### src/rtl/stm_update_scheduler_pkg.sv
// stm_update_scheduler shared types and constants.
// Scheduler state encoding, period/depth defaults, helpers.
package stm_update_scheduler_pkg;

  typedef enum logic [1:0] {
    IDLE,
    ARMED,
    ISSUE,
    COLLECT
  } sched_state_t;

  localparam int STM_UPDATE_PERIOD_BITS = 9;
  localparam int STM_UPDATE_DEPTH = 249;
  localparam int SYS_TIME_W = 56;

  function automatic logic [7:0] sat_inc8(
    input logic [7:0] v
  );
    return (v == 8'hFF) ? v : v + 8'd1;
  endfunction

endpackage

### src/rtl/stm_update_scheduler_tick.sv
// sys_time_tick: period boundary detector on SYS_TIME phase.
// Ports: CLK, PHASE (low SYS_TIME bits), TICK (phase wrapped).
module sys_time_tick #(
  parameter int PERIOD_BITS = 9
) (
  input  logic                   CLK,
  input  logic [PERIOD_BITS-1:0] PHASE,
  output logic                   TICK
);

  logic [PERIOD_BITS-1:0] prev_phase;

  // Loaded every cycle, reset included, so the cycle
  // after reset never sees a spurious wrap.
  always_ff @(posedge CLK) begin
    prev_phase <= PHASE;
  end

  // A drop in phase means a boundary was crossed, even
  // when SYS_TIME jumps by more than one.
  assign TICK = PHASE < prev_phase;

endmodule

### src/rtl/stm_update_scheduler.sv
// stm_update_scheduler: paces stm UPDATEs, counts beats, flags overruns.
// Ports: CLK, RST (sync, high), SYS_TIME, ENABLE, DOUT_VALID,
//   OVERRUN_CLR in; UPDATE, BUSY, DONE, FRAME_CNT, OVERRUN,
//   OVERRUN_CNT, STRAY out (all registered).
module stm_update_scheduler
  import stm_update_scheduler_pkg::*;
#(
  parameter int DEPTH       = STM_UPDATE_DEPTH,
  parameter int PERIOD_BITS = STM_UPDATE_PERIOD_BITS
) (
  input  logic                  CLK,
  input  logic                  RST,
  input  logic [SYS_TIME_W-1:0] SYS_TIME,
  input  logic                  ENABLE,
  input  logic                  DOUT_VALID,
  input  logic                  OVERRUN_CLR,
  output logic                  UPDATE,
  output logic                  BUSY,
  output logic                  DONE,
  output logic [15:0]           FRAME_CNT,
  output logic                  OVERRUN,
  output logic [7:0]            OVERRUN_CNT,
  output logic                  STRAY
);

  localparam int BW = $clog2(DEPTH + 1);
  localparam logic [BW-1:0] LAST = BW'(DEPTH - 1);

  sched_state_t  state;
  logic [BW-1:0] beat_cnt;

  logic tick;
  logic collecting;
  logic last_beat;
  logic go_issue;
  logic overrun_hit;
  logic unused_hi;

  // Only the phase bits matter for boundary detection.
  assign unused_hi = ^SYS_TIME[SYS_TIME_W-1:PERIOD_BITS];

  sys_time_tick #(
    .PERIOD_BITS(PERIOD_BITS)
  ) u_tick (
    .CLK  (CLK),
    .PHASE(SYS_TIME[PERIOD_BITS-1:0]),
    .TICK (tick)
  );

  assign collecting = state == COLLECT;
  assign last_beat  = collecting && DOUT_VALID &&
                      beat_cnt == LAST;

  // A boundary starts a new burst from ARMED, and also
  // from COLLECT: either the burst just finished on this
  // very beat, or it is abandoned as an overrun.
  assign go_issue    = ENABLE && tick &&
                       (state == ARMED || collecting);
  assign overrun_hit = go_issue && collecting &&
                       !last_beat;

  always_ff @(posedge CLK) begin
    if (RST) begin
      state       <= IDLE;
      beat_cnt    <= '0;
      UPDATE      <= 1'b0;
      BUSY        <= 1'b0;
      DONE        <= 1'b0;
      FRAME_CNT   <= '0;
      OVERRUN     <= 1'b0;
      OVERRUN_CNT <= '0;
      STRAY       <= 1'b0;
    end else begin
      UPDATE <= 1'b0;
      DONE   <= last_beat;

      if (DOUT_VALID && !collecting) begin
        STRAY <= 1'b1;
      end

      // A fresh overrun beats a simultaneous clear.
      if (overrun_hit) begin
        OVERRUN     <= 1'b1;
        OVERRUN_CNT <= OVERRUN_CLR ? 8'd1 :
                       sat_inc8(OVERRUN_CNT);
      end else if (OVERRUN_CLR) begin
        OVERRUN     <= 1'b0;
        OVERRUN_CNT <= '0;
      end

      if (go_issue) begin
        state     <= ISSUE;
        UPDATE    <= 1'b1;
        BUSY      <= 1'b1;
        FRAME_CNT <= FRAME_CNT + 16'd1;
      end else begin
        unique case (state)
          IDLE, ARMED: begin
            state <= ENABLE ? ARMED : IDLE;
          end
          ISSUE: begin
            state    <= COLLECT;
            beat_cnt <= '0;
          end
          COLLECT: begin
            if (DOUT_VALID) begin
              beat_cnt <= beat_cnt + BW'(1);
            end
            // Completion ignores ENABLE; only the
            // follow-on state depends on it.
            if (last_beat) begin
              state <= ENABLE ? ARMED : IDLE;
              BUSY  <= 1'b0;
            end
          end
          default: begin
            state <= IDLE;
          end
        endcase
      end
    end
  end

endmodule
### config.mk
export PLATFORM = ihp-sg13g2
export DESIGN_NAME = stm_update_scheduler
export DESIGN_NICKNAME = d
export VERILOG_FILES = /design/src/rtl/stm_update_scheduler_pkg.sv /design/src/rtl/stm_update_scheduler_tick.sv /design/src/rtl/stm_update_scheduler.sv
export SDC_FILE = /design/constraint.sdc
export NUM_CORES = 1
export LEC_CHECK = 0
export ABC_AREA = 1
export BUFFER_PORTS_ARGS = -buffer_cell sg13g2_buf_2
export CORE_MARGIN = 24
export CORE_UTILIZATION = 30
export CTS_CLUSTER_DIAMETER = 60
export DETAILED_ROUTE_END_ITERATION = 7
export PLACE_DENSITY = 0.57
export SYNTH_ARGS = -nofsm -noshare
export SYNTH_HDL_FRONTEND = slang
export SYNTH_SLANG_ARGS = --single-unit
### constraint.sdc
create_clock -name CLK -period 2 [get_ports CLK]
set_clock_uncertainty 0.15 [all_clocks]
set_input_delay 0.2 -clock CLK [delete_from_list [all_inputs] [get_ports CLK]]
set_output_delay 0.2 -clock CLK [all_outputs]
set_load 0.1 [all_outputs]
==> flow_summary.ini, run 1 <==
[timing]
timing.fmax_mhz = 548
slew_viol_final = 0
relSlewSlack = 0.895
timing.final.crit_share = 0.913
min_period_ps = 1830
drv_fanout = 0
finalSetupViolCount = 0
worst_pin_slew_ps = 264
timing.hold.ws_ps = 143
tns_ps = 0
hold_viol_final = 0

[synth]
synth_area_um2 = 4310
yosysTopAreaCell = dfrbpq_1
syn_area_per_cell_um2 = 15.7
synthCells = 275
ys_seq_area_frac = 0.545
yosys-top-cells-area = dfrbpq_1 (55%), nand2_1 (8.2%), nor2_1 (5.2%)
yosysWarningCount = 1
synth_top_area_frac = 0.545
ys.flop_type = dfrbpq_1
yosysMostFrequentCell = nand2_1
synth_common_cells = nand2_1 (49), dfrbpq_1 (48), inv_1 (34), nor2_1 (31), a21oi_1 (24)
ys_ff_latch = 48
netlist-cell-type-count = 27

[worst_setup_path]
cpMostUsedCell = nand2_1
critPathArrivalTime_ps = 1790
cpLargestDelayFamily = simple AND/OR/NAND/NOR gates
critical_path.max_fanout = 8
r2r_slack_ps = 340
crit_slowest_cell = dlygate4sd3_1
startpoint_type = primary input
cp-end-kind = flop
path_class = in2reg
crit_chain = dlygate4sd3_1, buf_2, inv_1, nor2_1, nor2_1, nand2_1, nand2_1, nand2_1, nand2_1, nand2_1, nand2_1, nand2_1, nand2_1, nand2_2, buf_2, nor2b_1, inv_1, nor2b_1, nor2_1, nor2_1
crit_buf_inv = 5
required_ps = 1960
crit_path_max_incr_delay_ps = 360

[cts]
clkTransAtPathRegs_ps = 50
clkLatencyLatePin_ps = 230
cts-root-buf = buf_4
numCtsBuffers = 9
clock_path_buffers = 2
cts.sinks = 48
ctsHtreeMaxLevel = 3
cts_tree = done

[cells_and_area]
drive_gt1_frac = 0.154
utilization = 0.383
area_delta_synth_final_pct = 24.3
stdcell_count = 389
fin_nets = 452
antenna_cells = 0

[detailed_routing]
detail-route-antenna-nets = 0
drc = 0
dr_total_vias = 1941
drt-total-wl_um = 7590
drt_iter0_drc = 81
drt-pass1-iter-count = 4
routed_via_density = 4.99
wl_per_cell_um = 19.5

[floorplan]
num_rows = 31
die_h_um = 168
start_util = 0.308
die_area_um2 = 28200
die_w_um = 168
io_pins = 90
taps = 0
core_area_um2 = 14000

[power]
power.density_nw_per_um2 = 335
irDropWorstVdd_mv = 2.89
p_leak_nw = 553

[run]
max-cap-violations = 0

[place]
gp_congestion = 0.497
place_inst = 365
dp_hpwl_um = 5880
portBuffers = 42

[global_route]
busiest_layer = Metal2
grtUsagemetal3 = 0.0666
use_metal4 = 0
gr-total-overflow = 0
grt_pass1_wl_um = 11900
first_global_vias = 1971
grt_start_max_net_pins = 9
antenna_found_initial = 0
metal2_usage = 0.0885
grt_use_total = 0.0382

[status]
status = finished clean

[min_path]
hold_path_class = reg2reg
cell type report:
cell class	count	area (µm²)
Fill cell	919	8650
Sequential cell	48	2350
Multi-Input combinational cell	187	1690
Timing Repair Buffer	63	655
Tie cell	48	348
Inverter	34	185
Clock buffer	9	131
per-stage QoR:
step / total power, mW / setup WS [ps] / cell area [µm²]
after detailed placement: 1.42 / 157 / 5000
after CTS: 1.82 / 38.4 / 5310
final: 1.79 / 174 / 5360
after floorplan: 1.40 / 142 / 4650
after global routing: 1.87 / -1.53 / 5360
after global placement: 1.42 / 181 / 5000
power breakdown:
group / internal (mW) / total [mW] / switching [mW]
logic: 0.0400 / 0.108 / 0.0675
clock network: 0.166 / 0.374 / 0.208
registers: 1.31 / 1.31 / 0.00627
registers in the layout, indices dropped and copies added (netlist names):
signal             cells
OVERRUN_CNT            8
beat_cnt               8
state                  2
DONE                   1
UPDATE                 1
FRAME_CNT             16
u_tick.prev_phase      9
BUSY                   1
STRAY                  1
OVERRUN                1
kinds of logic after synthesis:
family                 after synthesis  synth area share
AO/OA/AOI/OAI                       34            0.0740
other                                1           0.00168
buffers and inverters               39            0.0623
flip-flops                          48             0.545
XOR/XNOR                            13            0.0438
AND/OR/NAND/NOR                    140             0.273
routing by layer:
metal / wire (µm) / vias up
Metal4: 21 / 0
Metal2: 3950 / 822
Metal5: 0 / -
Metal1: - / 1108
Metal3: 3620 / 11
path summary, 6_finish.rpt:
path,start,to,cells past startpoint
setup / recovery,SYS_TIME[2],FRAME_CNT[7]$_SDFFE_PP0P_,20
hold / removal,STRAY$_SDFFE_PP0P_,STRAY$_SDFFE_PP0P_,2
setup reg to reg,FRAME_CNT[1]$_SDFFE_PP0P_,FRAME_CNT[15]$_SDFFE_PP0P_,10
hold reg to reg,STRAY$_SDFFE_PP0P_,STRAY$_SDFFE_PP0P_,2
placed cells by master (no fill, tap or decap):
cell type / n
a21oi_1: 24
a21oi_2: 1
a22oi_1: 3
and2_1: 2
and3_1: 1
and4_1: 1
buf_1: 6
buf_2: 44
buf_4: 9
dfrbpq_1: 48
dlygate4sd3_1: 13
inv_1: 34
nand2_1: 48
nand2_2: 2
nand2b_1: 4
nand3_1: 12
nand3b_1: 2
nand4_1: 3
nor2_1: 31
nor2_2: 1
nor2b_1: 10
nor3_1: 17
nor3_2: 3
nor4_1: 3
o21ai_1: 6
tiehi: 48
xnor2_1: 7
xor2_1: 6
what timing repair did:
action,in CTS,in global routing
setup buffers,0,2
hold endpoints to repair,11,5
resized for setup,0,1
setup endpoints to repair,0,18
hold buffers,11,2
tightest hold or removal path: stages (launching register included):
cell and delay [ps]:
dfrbpq_1 190, a21oi_1 50, nor2_1 30
Note: power is estimated with default switching activity, not from simulation.
==> inputs of run 2 (changes only) <==
--- a/config.mk
+++ b/config.mk
@@ -12,6 +12,7 @@
 export CTS_CLUSTER_DIAMETER = 60
 export DETAILED_ROUTE_END_ITERATION = 7
 export PLACE_DENSITY = 0.57
+export RECOVER_POWER = 25
 export SYNTH_ARGS = -nofsm -noshare
 export SYNTH_HDL_FRONTEND = slang
 export SYNTH_SLANG_ARGS = --single-unit
==> flow_summary.ini, run 2 (same netlist as run 1, synthesis figures left out) <==
[status]
status = finished clean

[floorplan]
die_h_um = 168
die_area_um2 = 28200
taps = 0
start_util = 0.308
io_pins = 90
num_rows = 31
core_area_um2 = 14000
die_w_um = 168

[place]
dp_hpwl_um = 5880
portBuffers = 42
post-place-ws_ps = 157
gp_congestion = 0.497
placed_area_um2 = 5000

[worst_setup_path]
cp-end-kind = flop
path_class = in2reg
worstReg2RegStart = FRAME_CNT[1]$_SDFFE_PP0P_
cpLargestDelayFamily = simple AND/OR/NAND/NOR gates
crit_buf_inv = 5
crit_chain = dlygate4sd3_1, buf_1, inv_1, nor2_1, nor2_1, nand2_1, nand2_1, nand2_1, nand2_1, nand2_1, nand2_1, nand2_1, nand2_1, nand2_2, buf_2, nor2b_1, inv_1, nor2b_1, nor2_1, nor2_1
crit_path_max_incr_delay_ps = 360
cp-startpoint = SYS_TIME[2]
cpMostUsedCell = nand2_1
startpoint_type = primary input
required_ps = 1960
critPathArrivalTime_ps = 1790
critical_path.max_fanout = 8
crit_slowest_cell = dlygate4sd3_1

[detailed_routing]
routed_via_density = 5.00
drc = 0
drt_iter0_drc = 89
drt-total-wl_um = 7590
wl_per_cell_um = 19.5
dr_total_vias = 1944
detail-route-antenna-nets = 0
drt-pass1-iter-count = 4

[min_path]
hp-start = STRAY$_SDFFE_PP0P_
hold_path_class = reg2reg

[timing]
finalWorstSetupSlack_ps = 176
timing.hold.ws_ps = 140
finalSetupViolCount = 0
timing.fmax_mhz = 548
relSlewSlack = 0.821
slew_viol_final = 0
timing.final.crit_share = 0.912
hold_viol_final = 0
worst_pin_slew_ps = 448
min_period_ps = 1820
drv_fanout = 0

[cells_and_area]
drive_gt1_frac = 0.108
top_regs = FRAME_CNT x16, u_tick.prev_phase x9
final_area_um2 = 5330
utilization = 0.380
n_fill_cell = 932
largest_register_ffs = 16
area_delta_synth_final_pct = 23.5
antenna_cells = 0
fin_nets = 452
layout_common_cells = dfrbpq_1 (48), tiehi (48), nand2_1 (48), inv_1 (34), nor2_1 (31)
top_register = FRAME_CNT

[global_route]
grt_start_max_net_pins = 9
first_global_vias = 1971
grt_pass1_wl_um = 11900
gr-total-overflow = 0
grt_use_total = 0.0382
antenna_found_initial = 0

[power]
power.density_nw_per_um2 = 336
irDropWorstVdd_mv = 2.89
p_leak_nw = 552

[cts]
clkLatencyLatePin_ps = 230
numCtsBuffers = 9
ctsHtreeMaxLevel = 3
cts-root-buf = buf_4
clkTransAtPathRegs_ps = 50
clock_path_buffers = 2
cts.sinks = 48
cts_tree = done

[run]
max-cap-violations = 0
run 2: cell count changes in the layout (fill, tap and decap cells not counted):
cell,delta
buf_1,+18
buf_2,-18
run 2: layout make-up:
cell class | count | area, µm² | share of cell area
clock buffers | 9 | 131 | 0.0245
repair buffers | 63 | 622 | 0.117
tie cells | 48 | 348 | 0.0654
inverters | 34 | 185 | 0.0347
multi-input cells | 187 | 1690 | 0.317
flip-flops and latches | 48 | 2350 | 0.441
run 2: per-stage QoR:
step           total power [mW]  setup TNS (ps)  cells
6_report                   1.79               0    389
5_1_grt                    1.87           -2.34    389
4_1_cts                    1.82               0    385
3_5_place_dp               1.42               0    365
3_3_place_gp               1.42               0    365
2_1_floorplan              1.40               0    322
run 2: power by group:
part	internal, mW	switching [mW]	total [mW]
Sequential	1.31	0.00620	1.31
Clock	0.166	0.208	0.374
Combinational	0.0376	0.0672	0.105
Total	1.51	0.282	1.79
run 2: tightest hold or removal path, delay by kind of cell (launching register included):
family | cells | cell delay, ps
AO/OA/AOI/OAI | 1 | 50
flip-flops | 1 | 190
AND/OR/NAND/NOR | 1 | 30
run 2: worst paths after layout:
kind	end	cells past startpoint	slack (ps)
worst max-delay path	FRAME_CNT[7]$_SDFFE_PP0P_	20	180
worst max register to register	FRAME_CNT[15]$_SDFFE_PP0P_	10	350
worst min register to register	STRAY$_SDFFE_PP0P_	2	140
worst min-delay path	STRAY$_SDFFE_PP0P_	2	140
run 2: timing repair:
| action | in CTS | in global routing |
|---|---|---|
| hold buffers | 11 | 2 |
| setup buffers | 0 | 2 |
| endpoints found under the hold margin | 11 | 5 |
| endpoints found under the setup margin | 0 | 18 |
| gates resized for setup | 0 | 1 |
run 2: routing by layer:
metal | routed length, µm | track usage
Metal5 | 0 | 0
Metal4 | 18 | 0
Metal3 | 3640 | 0.0666
Metal2 | 3930 | 0.0885
==> inputs of run 3 (changes only) <==
--- a/config.mk
+++ b/config.mk
@@ -13,6 +13,7 @@
 export DETAILED_ROUTE_END_ITERATION = 7
 export PLACE_DENSITY = 0.57
 export RECOVER_POWER = 25
+export SETUP_SLACK_MARGIN = 0.3
 export SYNTH_ARGS = -nofsm -noshare
 export SYNTH_HDL_FRONTEND = slang
 export SYNTH_SLANG_ARGS = --single-unit
==> flow_summary.ini, run 3 (same netlist as run 1, synthesis figures left out) <==
[timing]
worst_pin_slew_ps = 433
finalWorstSetupSlack_ps = 436
min_period_ps = 1560
timing.final.crit_share = 0.782
tns_ps = 0
slew_viol_final = 0
timing.fmax_mhz = 639
timing.hold.ws_ps = 137
finalSetupViolCount = 0
drv_fanout = 0
relSlewSlack = 0.827
rsz0062_at_grt = true
hold_viol_final = 0

[place]
placed_area_um2 = 5030
gp_congestion = 0.500
post-place-ws_ps = 204
portBuffers = 42
dp_hpwl_um = 5980
place_inst = 367

[global_route]
gr-total-overflow = 0
first_global_vias = 2052
grt_start_max_net_pins = 9
grt_use_total = 0.0385
antenna_found_initial = 0
grt_pass1_wl_um = 12300

[cells_and_area]
regArea_um2 = 2370
layout_common_cells = tiehi (48), nand2_1 (46), dfrbpq_1 (40), buf_1 (34), inv_1 (33)
top_regs = FRAME_CNT x16, u_tick.prev_phase x9
top_register = FRAME_CNT
drive_gt1_frac = 0.136
multi_input_area_um2 = 1700
final_common_cell = tiehi
final_area_um2 = 5420
n_fill_cell = 924
largest_register_ffs = 16
antenna_cells = 0
stdcell_count = 398
area_delta_synth_final_pct = 25.7
fin_nets = 454

[detailed_routing]
drt-total-wl_um = 7640
wirelength_metal2_um = 4070
drc = 0
drt_iter0_drc = 68
routed_via_density = 4.93
drt-pass1-iter-count = 4
wl_metal3_um = 3530
wl_per_cell_um = 19.2
wl_metal4_um = 46
dr_total_vias = 1962
detail-route-antenna-nets = 0

[cts]
cts-root-buf = buf_4
cts_tree = done
clkLatencyLatePin_ps = 230
ctsHtreeMaxLevel = 3
clock_path_buffers = 2
numCtsBuffers = 9
cts.sinks = 48
clkTransAtPathRegs_ps = 50

[run]
max-cap-violations = 0

[power]
power.density_nw_per_um2 = 340
irDropWorstVdd_mv = 2.26
p_leak_nw = 550

[floorplan]
core_area_um2 = 14000
num_rows = 31
start_util = 0.308
taps = 0
die_area_um2 = 28200
io_pins = 90
die_h_um = 168
die_w_um = 168

[worst_setup_path]
cp-end-kind = flop
startpoint_type = primary input
required_ps = 1960
path_class = in2reg
critical_path.max_fanout = 5
worstRegToRegCells = 11
critPathArrivalTime_ps = 1520

[status]
status = finished clean

[min_path]
worstHoldPathCells = 2
hold_path_class = reg2reg
## run 3: report_power, final
part,switching (mW),internal (mW),total (mW)
Combinational,0.0673,0.0379,0.105
Clock,0.218,0.205,0.424
Sequential,0.00627,1.31,1.31
## run 3: what timing repair did
action / in CTS / in global routing
hold endpoints to repair: 13 / 1
cloned: 0 / 0
gates resized for setup: 1 / 6
hold buffers: 12 / 1
pin swaps: 0 / 2
setup buffers: 0 / 2
setup endpoints to repair: 1 / 25
## run 3: metrics by stage
stage,power (mW),util
after global routing,1.92,0.387
final,1.84,0.387
after detailed placement,1.42,0.359
after CTS,1.87,0.386
after global placement,1.42,0.359
after floorplan,1.40,-
## run 3: cell type report
cell class	count	area share
multi-input combinational	187	0.314
inverter	34	0.0345
tie	48	0.0643
timing repair buffer	65	0.117
clock buffer	16	0.0335
sequential	48	0.436
## run 3: layer usage
layer | share of wire | GRT usage | vias up
Metal5 | 0 | 0 | -
Metal4 | 0.0060 | 0 | 0
Metal3 | 0.46 | 0.0641 | 10
Metal2 | 0.53 | 0.0931 | 832
Metal1 | - | - | 1120
## run 3: critical path, stage by stage
cell           delay, ps
dlygate4sd3_1        360
buf_1                 90
nor2b_1               80
nor3_1                80
and2_1               140
nand2_2               90
buf_1                110
nor3_2               200
nand2_1               90
a21oi_1               90
## run 3: final timing paths
kind	from	end	slack, ps
setup / recovery	SYS_TIME[8]	OVERRUN_CNT[2]$_SDFFE_PP0P_	440
hold / removal	STRAY$_SDFFE_PP0P_	STRAY$_SDFFE_PP0P_	140
setup reg to reg	OVERRUN_CNT[0]$_SDFFE_PP0P_	OVERRUN_CNT[2]$_SDFFE_PP0P_	460
hold reg to reg	STRAY$_SDFFE_PP0P_	STRAY$_SDFFE_PP0P_	140
